File: src/rtl/timer_pkg.sv
// Shared definitions for the multi-channel timer.
// Register selects, CTRL bit positions and channel state.
package timer_pkg;

    localparam logic [1:0] CTRL   = 2'd0;
    localparam logic [1:0] LOAD   = 2'd1;
    localparam logic [1:0] COUNT  = 2'd2;
    localparam logic [1:0] STATUS = 2'd3;

    localparam int EN   = 0;
    localparam int MODE = 1;
    localparam int IE   = 2;

    typedef enum logic {
        IDLE = 1'b0,
        RUN  = 1'b1
    } ch_state_e;

endpackage

File: src/rtl/timer_channel.sv
// One down-counting timer channel: CTRL/LOAD/COUNT/STATUS
// registers and the IDLE/RUN state machine.
module timer_channel
    import timer_pkg::*;
#(
    parameter int WIDTH = 16
) (
    input  logic             clk,
    input  logic             rst,
    input  logic             tick,
    input  logic             we_ctrl,
    input  logic             we_load,
    input  logic             we_status,
    input  logic [WIDTH-1:0] wdata,
    output logic [WIDTH-1:0] count,
    output logic [WIDTH-1:0] load,
    output logic [2:0]       ctrl,
    output logic             pending,
    output logic             expire
);

    ch_state_e state;

    always_ff @(posedge clk) begin
        if (!rst) begin
            state   <= IDLE;
            ctrl    <= '0;
            load    <= '0;
            count   <= '0;
            pending <= 1'b0;
            expire  <= 1'b0;
        end else begin
            expire <= 1'b0;
            if (we_load)
                load <= wdata;
            if (we_status && wdata[0])
                pending <= 1'b0;
            if (we_ctrl)
                ctrl <= wdata[2:0];
            unique case (state)
                IDLE: begin
                    if (we_ctrl && wdata[EN]) begin
                        state <= RUN;
                        count <= load;
                    end
                end
                RUN: begin
                    if (we_ctrl && !wdata[EN]) begin
                        state <= IDLE;
                    end else if (tick) begin
                        if (count != '0) begin
                            count <= count - 1'b1;
                        end else begin
                            // expiry beats a same-edge STATUS clear
                            expire  <= 1'b1;
                            pending <= 1'b1;
                            if (ctrl[MODE]) begin
                                count <= load;
                            end else begin
                                ctrl[EN] <= 1'b0;
                                state    <= IDLE;
                            end
                        end
                    end
                end
                default: state <= IDLE;
            endcase
        end
    end

endmodule

File: src/rtl/timer_multi.sv
// Multi-channel timer: shared prescaler, register decode,
// registered read mux and combined interrupt.
module timer_multi
    import timer_pkg::*;
#(
    parameter int NUM_CH    = 4,
    parameter int WIDTH     = 16,
    parameter int PRESC_DIV = 1
) (
    input  logic                      clk,
    input  logic                      rst,
    input  logic                      we,
    input  logic [$clog2(NUM_CH)+1:0] addr,
    input  logic [WIDTH-1:0]          wdata,
    output logic [WIDTH-1:0]          rdata,
    output logic [NUM_CH-1:0]         expire,
    output logic                      irq
);

    localparam int AW = $clog2(NUM_CH) + 2;
    localparam int PW = (PRESC_DIV > 1) ? $clog2(PRESC_DIV) : 1;

    logic [PW-1:0]    presc;
    logic             tick;
    logic [AW-1:0]    chsel;
    logic [1:0]       rsel;
    logic [WIDTH-1:0] cnt [NUM_CH];
    logic [WIDTH-1:0] ld  [NUM_CH];
    logic [2:0]       ctl [NUM_CH];
    logic [NUM_CH-1:0] pend;
    logic [NUM_CH-1:0] ie;
    logic [NUM_CH-1:0] hit;
    logic [WIDTH-1:0] rnext;

    assign tick  = (presc == PW'(PRESC_DIV - 1));
    assign chsel = addr >> 2;
    assign rsel  = addr[1:0];

    always_ff @(posedge clk) begin
        if (!rst)
            presc <= '0;
        else
            presc <= tick ? '0 : presc + 1'b1;
    end

    for (genvar gi = 0; gi < NUM_CH; gi++) begin : g_ch
        assign hit[gi] = we && (chsel == AW'(gi));
        assign ie[gi]  = ctl[gi][IE];
        timer_channel #(
            .WIDTH(WIDTH)
        ) u_ch (
            .clk       (clk),
            .rst       (rst),
            .tick      (tick),
            .we_ctrl   (hit[gi] && rsel == CTRL),
            .we_load   (hit[gi] && rsel == LOAD),
            .we_status (hit[gi] && rsel == STATUS),
            .wdata     (wdata),
            .count     (cnt[gi]),
            .load      (ld[gi]),
            .ctrl      (ctl[gi]),
            .pending   (pend[gi]),
            .expire    (expire[gi])
        );
    end

    // out-of-range channels match no entry and read 0
    always_comb begin
        rnext = '0;
        for (int i = 0; i < NUM_CH; i++) begin
            if (chsel == AW'(i)) begin
                unique case (rsel)
                    CTRL:    rnext = WIDTH'(ctl[i]);
                    LOAD:    rnext = ld[i];
                    COUNT:   rnext = cnt[i];
                    STATUS:  rnext = WIDTH'(pend[i]);
                    default: rnext = '0;
                endcase
            end
        end
    end

    always_ff @(posedge clk) begin
        if (!rst) begin
            rdata <= '0;
            irq   <= 1'b0;
        end else begin
            rdata <= rnext;
            irq   <= |(pend & ie);
        end
    end

endmodule

File: config.mk
export PLATFORM = asap7
export DESIGN_NAME = timer_multi
export DESIGN_NICKNAME = d
export VERILOG_FILES = /design/src/rtl/timer_pkg.sv /design/src/rtl/timer_channel.sv /design/src/rtl/timer_multi.sv
export SDC_FILE = /design/constraint.sdc
export NUM_CORES = 1
export LEC_CHECK = 0
export BUFFER_PORTS_ARGS = -buffer_cell BUFx4_ASAP7_75t_R
export CAP_MARGIN = 20
export CORE_ASPECT_RATIO = 1.2
export CORE_MARGIN = 2.5
export CORE_UTILIZATION = 50
export CORNER = TC
export DETAILED_ROUTE_END_ITERATION = 8
export PLACE_DENSITY = 0.69
export SYNTH_ARGS = -nofsm -noshare
export SYNTH_HDL_FRONTEND = slang
export SYNTH_SLANG_ARGS = --single-unit
File: constraint.sdc
# times in ps, capacitances in fF
create_clock -name clk -period 540 [get_ports clk]
set_input_delay 108 -clock clk [delete_from_list [all_inputs] [get_ports clk]]
set_output_delay 108 -clock clk [all_outputs]
set_load 0.5 [all_outputs]
==> results of run 1 <==
==> cell usage in the layout, fill, tap and decap left out, types with 4 or more instances in the layout <==
cell type / count
AND2x2: 48
AND3x1: 51
AND4x1: 20
AND5x1: 9
AO21x1: 91
AO221x1: 18
AO22x1: 8
AO32x1: 43
AOI21x1: 33
BUFx10: 19
BUFx3: 19
BUFx4: 44
DFFHQNx1: 170
INVx1: 102
INVx6: 4
NAND2x1: 96
NOR2x1: 43
OA211x2: 109
OA21x2: 52
OAI21x1: 35
OAI22x1: 36
OR2x2: 28
OR3x1: 12
OR4x1: 7
XNOR2x2: 4
==> worst max-delay path by stage <==
stage / startpoint / to / slack [ps]
detailed placement: addr[2] / g_ch[0].u_ch.count[12]$_SDFFE_PN0P_ / 93
finish: g_ch[1].u_ch.count[0]$_SDFFE_PN0P_ / g_ch[1].u_ch.count[5]$_SDFFE_PN0P_ / 132
floorplan: addr[3] / g_ch[0].u_ch.count[14]$_SDFFE_PN0P_ / 173
CTS: g_ch[1].u_ch.count[0]$_SDFFE_PN0P_ / g_ch[1].u_ch.count[5]$_SDFFE_PN0P_ / 144
global route: g_ch[1].u_ch.count[0]$_SDFFE_PN0P_ / g_ch[1].u_ch.count[5]$_SDFFE_PN0P_ / 127
global placement: addr[2] / g_ch[0].u_ch.count[7]$_SDFFE_PN0P_ / 95
==> per-stage QoR <==
step | worst slack [ps] | total power, mW | utilization (%)
6_report | 132 | 0.812 | 54.5
5_1_grt | 127 | 0.826 | 54.5
4_1_cts | 144 | 0.812 | 54.5
3_5_place_dp | 92.8 | 0.488 | 52.2
3_3_place_gp | 95.2 | 0.488 | 52.0
2_1_floorplan | 173 | 0.470 | -
==> kinds of logic (layout without fill, tap and decap cells) <==
group	Yosys count	in the layout	share of synthesized area (%)
simple gates	321	321	20.9
compound gates	431	431	34.6
flops	170	170	35.2
other cells	1	1	0.0311
xor+xnor	4	4	0.456
buf+inv	199	202	8.75
==> registers in the layout, indices dropped and copies added, names as in the netlist <==
signal             flops
g_ch.u_ch.count       64
g_ch.u_ch.ctrl        12
g_ch.u_ch.expire       4
g_ch.u_ch.load        64
g_ch.u_ch.pending      4
g_ch.u_ch.state        4
irq                    1
presc                  1
rdata                 16
==> report_power, final <==
part	switching, mW	total (mW)	internal [mW]
sequential	0.00762	0.389	0.381
clock	0.168	0.337	0.169
combinational	0.0498	0.0860	0.0361
==> area by class of cell <==
| type | instances | area [um2] | share of cell area [%] |
|---|---|---|---|
| clock buffers | 19 | 3.92 | 2.61 |
| clock inverters | 13 | 2.36 | 1.57 |
| inverters | 103 | 4.52 | 3.01 |
| multi-input cells | 756 | 78.8 | 52.5 |
| flip-flops and latches | 170 | 49.6 | 33.0 |
| well taps | 134 | 3.91 | 2.60 |
| tie cells | 1 | 0.0437 | 0.0291 |
| repair buffers | 67 | 6.95 | 4.63 |
==> layer usage <==
| metal | part of all wire [%] | track usage [%] | wire, um | vias to the layer above |
|---|---|---|---|---|
| M1 | - | - | - | 4041 |
| M6 | 0 | 0 | 0 | 0 |
| M3 | 50 | 18.3 | 1800 | 662 |
| M7 | 0 | 0 | 0 | - |
| M2 | 37 | 20.2 | 1340 | 5950 |
| M5 | 2.0 | 1.69 | 73 | 0 |
| M4 | 10 | 2.25 | 357 | 59 |
==> critical path: stages, from the launching register on <==
cell,delay (ps)
DFFHQNx1,75
AND4x1,54
AND5x1,57
NOR2x1,101
OR2x2,54
AO21x1,26
AOI21x1,13
==> impl_metrics.yaml, run 1 <==
timing:
  slew_violations: 0
  fin_crit_sh_pct: 75.6
  min_period_ps: 408
  fmax_ghz: 2.45
  rsz0062_at_grt: "no"
  hold_viol: 0
  maxSlewHeadroom_pct: 24.3
  tightest_slew_ps: 242
  holdWs_ps: 54.7
  skew_ps: 6.79
  fin_tns_setup_ps: 0
  finalSetupViolCount: 0
power:
  powerDensity_mw_per_mm2: 5410
  p_leak_nw: 150
  vdd_ir_drop_max_uv: 2170
synth:
  synth_area_um2: 141
  ys_types: 36
  ys_warn_count: 1
  yosysMostFrequentCell: "DFFHQNx1"
  yosysSeqAreaShare_pct: 35.2
  synthTopCellsByCount: "170 x DFFHQNx1, 109 x OA211x2, 102 x INVx1, 96 x NAND2x1, 91 x AO21x1"
  synthArstFlopShare_pct: 0
  synthCells: 1126
  avgSynthCellArea_um2: 0.125
  synthesis.nets: 1149
  synth_top_area_cell: "DFFHQNx1"
  synthTopCellsByArea: "DFFHQNx1 35%, OA211x2 9.0%, NAND2x1 6.0%, AO21x1 5.7%, BUFx2 3.8%"
  synth-seq-cells: 170
  synth_ff_type: "DFFHQNx1"
  synth_top_area_share_pct: 35.2
clock_tree:
  cts_setup_buffers: 0
  cts_tree: "built"
  htreeDepth: 4
  cts.clk_slew.worst_paths_ps: 18
  cts_resized: 0
  holdBufCountCts: 0
  root_buffer: "BUFx4"
  clk_path_buf_depth: 2
  cts_sinks: 170
  cts_buffers: 17
  clk_latency_ps: 88
routing:
  firstDrtPassIters: 4
  vias: 10712
  wire_per_inst_um: 2.83
  wl_um: 3570
  drt_iter0_drc: 447
  via_per_inst: 8.48
  drcViolationCount: 0
  ant_nets: 0
outcome:
  status: "complete, no violations"
grt:
  grt_pass1_wl_um: 5320
  grt_max_degree: 104
  grt.overflow.total: 0
  grt_usage_pct: 8.80
  grt_pass1_vias: 9240
setup_path:
  start_kind: "register"
  r2r_slack_ps: 132
  r2r-end: "g_ch[1].u_ch.count[5]$_SDFFE_PN0P_"
  critical_path.endpoint_type: "register"
  critical_path_class: "register to register"
  r2r-start: "g_ch[1].u_ch.count[0]$_SDFFE_PN0P_"
  required_ps: 606
  ff2ff_path_depth: 6
  cp.arrival_ps: 474
  cp_max_fo: 29
floorplan:
  die_h_um: 23.4
  start_util_pct: 51.1
  die_area_um2: 475
  die_w_um: 20.3
  core_area_um2: 275
  rows: 67
  ioPinCount: 44
layout:
  final_net_count: 1139
  antenna_cells: 0
  fin_cells: 1263
  fillCellCount: 1458
  synthToLayoutAreaGrowth_pct: 6.64
  drive_gt1_share_pct: 30.9
  fin_area_um2: 150
placed_design:
  hpwl_um: 2600
  gp_congestion: 0.590
  dpl_cell_area_um2: 144
  dp_cells: 1231
  io_buffers: 43
min_path:
  hold_depth: 1
  min_to: "g_ch[3].u_ch.ctrl[0]$_SDFF_PN0_"
  hold_path.class: "register to register"
  hp-start: "g_ch[3].u_ch.ctrl[0]$_SDFF_PN0_"
run:
  drv_cap: 0
Power figures use the tool's default switching activity.
==> run 2, diff against run 1 <==
ABC_AREA = 1   (was default)
PLACE_DENSITY = 0.71   (was 0.69)
clock period = 345 ps   (was 540 ps; I/O delays follow)
==> run 2 against run 1 <==
  * Wire length is 2.4% lower
  * Register-to-register slack worse by 120 ps
  * Count of clock-buffer cells in the layout is 3 higher
  * Flip-flop and latch count stayed put
  * Sequential power is 57% higher
  * Non-clock buffer count is 30 higher
  * Clock skew is 0.11 ps lower
  * Die area is 8.0% higher
==> impl_metrics.yaml, run 2 <==
placed_design:
  gp_congestion: 0.581
  hpwl_um: 2650
  dpl_cell_area_um2: 163
  io_buffers: 43
synth:
  synth_area_um2: 155
  ys_types: 38
  synth_top_area_cell: "DFFHQNx1"
  yosysMostFrequentCell: "INVx1"
  synthTopCellsByArea: "DFFHQNx1 32%, NAND2x1 9.9%, NOR2x1 8.8%, OA211x2 5.8%, OAI21x1 5.4%"
  synthesis.nets: 1318
  synthCells: 1295
  avgSynthCellArea_um2: 0.120
  synthArstFlopShare_pct: 0
  synthTopCellsByCount: "190 x INVx1, 175 x NAND2x1, 170 x DFFHQNx1, 156 x NOR2x1, 82 x AO21x1"
  ys_warn_count: 1
  yosysSeqAreaShare_pct: 31.9
  synth_ff_type: "DFFHQNx1"
  synth-seq-cells: 170
  synth_top_area_share_pct: 31.9
routing:
  drt_iter0_drc: 272
  wire_per_inst_um: 2.34
  drcViolationCount: 0
  vias: 11109
  ant_nets: 0
  via_per_inst: 7.47
  m4_length_um: 276
  wl_um: 3490
  firstDrtPassIters: 4
  wl_m2_um: 1330
  wl_m3_um: 1820
timing:
  min_period_ps: 331
  hold_viol: 0
  tightest_slew_ps: 139
  rsz0062_at_grt: "no"
  fin_crit_sh_pct: 95.8
  fmax_ghz: 3.03
  maxSlewHeadroom_pct: 56.6
  skew_ps: 6.69
  fin_tns_setup_ps: 0
  slew_violations: 0
  finalSetupViolCount: 0
power:
  vdd_ir_drop_max_uv: 3420
  powerDensity_mw_per_mm2: 8050
  p_leak_nw: 170
clock_tree:
  cts.clk_slew.worst_paths_ps: 18
  cts_sinks: 170
  root_buffer: "BUFx4"
  clk_latency_ps: 89
  clk_path_buf_depth: 2
  cts_buffers: 17
  cts_tree: "built"
  htreeDepth: 4
grt:
  grt_pass1_wl_um: 5330
  grt_max_degree: 100
  grt.overflow.total: 0
  grt_pass1_vias: 9916
  grt_usage_pct: 8.07
min_path:
  hold_depth: 2
  min_to: "g_ch[0].u_ch.ctrl[2]$_SDFFE_PN0P_"
  hp-start: "wdata[2]"
  hold_path.class: "input pin to register"
setup_path:
  r2r-start: "g_ch[0].u_ch.count[7]$_SDFFE_PN0P_"
  crit_path_cell_trace: "NAND2x2 -> NOR2x1 -> NAND3x2 -> NOR3x1 -> NAND2x1 -> AOI21x1 -> BUFx6f -> AO21x1 -> NOR2x1"
  r2r-end: "g_ch[0].u_ch.count[8]$_SDFFE_PN0P_"
  critical_path.endpoint_type: "register"
  crit_slowest_cell: "DFFHQNx1"
  cp_max_fo: 32
  cp.arrival_ps: 403
  required_ps: 418
  worst-path-buf-inv: 1
  ff2ff_path_depth: 9
  r2r_slack_ps: 14
  critical_path_class: "register to register"
  critPathTopFamily: "simple AND/OR/NAND/NOR gates"
  start_kind: "register"
  slowest_delay_ps: 65
  cp_common_cell: "NOR2x1"
layout:
  fillCellCount: 1552
  final_cell_mix: "189 x INVx1, 175 x NAND2x1, 170 x DFFHQNx1"
  antenna_cells: 0
  mostFrequentLayoutCell: "INVx1"
  multi_input_area_um2: 90.6
  final_net_count: 1358
  regArea_um2: 49.6
  largestRegisters: "g_ch.u_ch.count: 64 flops, g_ch.u_ch.load: 64 flops, rdata: 16 flops"
  drive_gt1_share_pct: 24.6
  synthToLayoutAreaGrowth_pct: 8.43
  fin_area_um2: 168
floorplan:
  start_util_pct: 51.3
  die_area_um2: 513
  die_h_um: 24.3
  rows: 70
  core_area_um2: 303
  die_w_um: 21.1
  ioPinCount: 44
run:
  drv_cap: 0
outcome:
  status: "complete, no violations"
==> run 2: cell count changes in the layout (fill, tap and decap cells not counted), moves of 28 or more <==
cell     previous run  this run
NAND2x1            96       175
AO22x1              8        44
AND2x2             48        16
NOR2x1             43       156
AO32x1             43         2
INVx1             102       189
OAI21x1            35        72
OR2x2              28         0
OA211x2           109        77
==> run 2: layer usage <==
metal	vias up	share of wire, %	track usage (%)
M1	4338	-	-
M2	6180	38	17.8
M3	538	52	17.6
M4	53	7.9	1.68
M5	0	1.8	1.56
M6	0	0	0
M7	-	0	0
==> run 2: stage by stage <==
stage / total power, mW / util, % / cells / setup WS [ps] / hold slack (ps)
2_1_floorplan: 0.800 / - / 1295 / 25.8 / 60.4
3_3_place_gp: 0.837 / 53.6 / 1455 / 18.6 / 65.7
3_5_place_dp: 0.838 / 53.6 / 1455 / 13.7 / 65.6
4_1_cts: 1.36 / 55.6 / 1486 / 16.4 / 14.4
5_1_grt: 1.39 / 55.6 / 1487 / 5.07 / 11.3
6_report: 1.36 / 55.6 / 1487 / 14.4 / 17.5
==> run 2: where the power goes <==
group | total, mW | internal, mW | switching, mW
registers | 0.611 | 0.601 | 0.0102
clock network | 0.539 | 0.298 | 0.241
logic | 0.206 | 0.0816 | 0.125
total | 1.36 | 0.981 | 0.376
==> run 2: worst register-to-register path, delay by kind of cell, from the launching register on <==
kind / cells / stage delay (ps)
simple gates: 6 / 155
compound gates: 2 / 66
flops: 1 / 65
buf+inv: 1 / 30
==> run 2: cell families (layout without fill, tap and decap cells) <==
kind of cell / after synthesis / after routing / share of synthesized area (%)
AO/OA/AOI/OAI: 383 / 383 / 28.0
XOR/XNOR: 34 / 34 / 3.51
buffers and inverters: 270 / 322 / 9.77
other: 1 / 1 / 0.0282
flip-flops: 170 / 170 / 31.9
AND/OR/NAND/NOR: 437 / 437 / 26.8
==> run 2: worst max-delay path by stage <==
stage,start,end,slack (ps),cells after the start
finish,g_ch[0].u_ch.count[7]$_SDFFE_PN0P_,g_ch[0].u_ch.count[8]$_SDFFE_PN0P_,14,9
global route,g_ch[0].u_ch.count[7]$_SDFFE_PN0P_,g_ch[0].u_ch.count[8]$_SDFFE_PN0P_,5,9
CTS,g_ch[0].u_ch.count[7]$_SDFFE_PN0P_,g_ch[0].u_ch.count[8]$_SDFFE_PN0P_,16,9
detailed placement,addr[0],g_ch[0].u_ch.count[8]$_SDFFE_PN0P_,14,9
global placement,addr[3],g_ch[2].u_ch.count[12]$_SDFFE_PN0P_,19,9
floorplan,g_ch[1].u_ch.count[0]$_SDFFE_PN0P_,g_ch[1].u_ch.count[0]$_SDFFE_PN0P_,26,9
==> run 2: what timing repair did <==
item,4_1_cts,5_1_grt
endpoints found under the setup margin,0,1
setup buffers,0,1
hold buffers,0,0
endpoints found under the hold margin,0,0
resized for setup,0,0
==> run 2: cell type report <==
type                            count  share of cell area, %
Clock buffer                       22                   2.78
Clock inverter                      9                  0.649
Inverter                          194                   5.11
Multi-Input combinational cell    854                   53.8
Sequential cell                   170                   29.4
Tap cell                          140                   2.42
Tie cell                            1                 0.0260
Timing Repair Buffer               97                   5.82
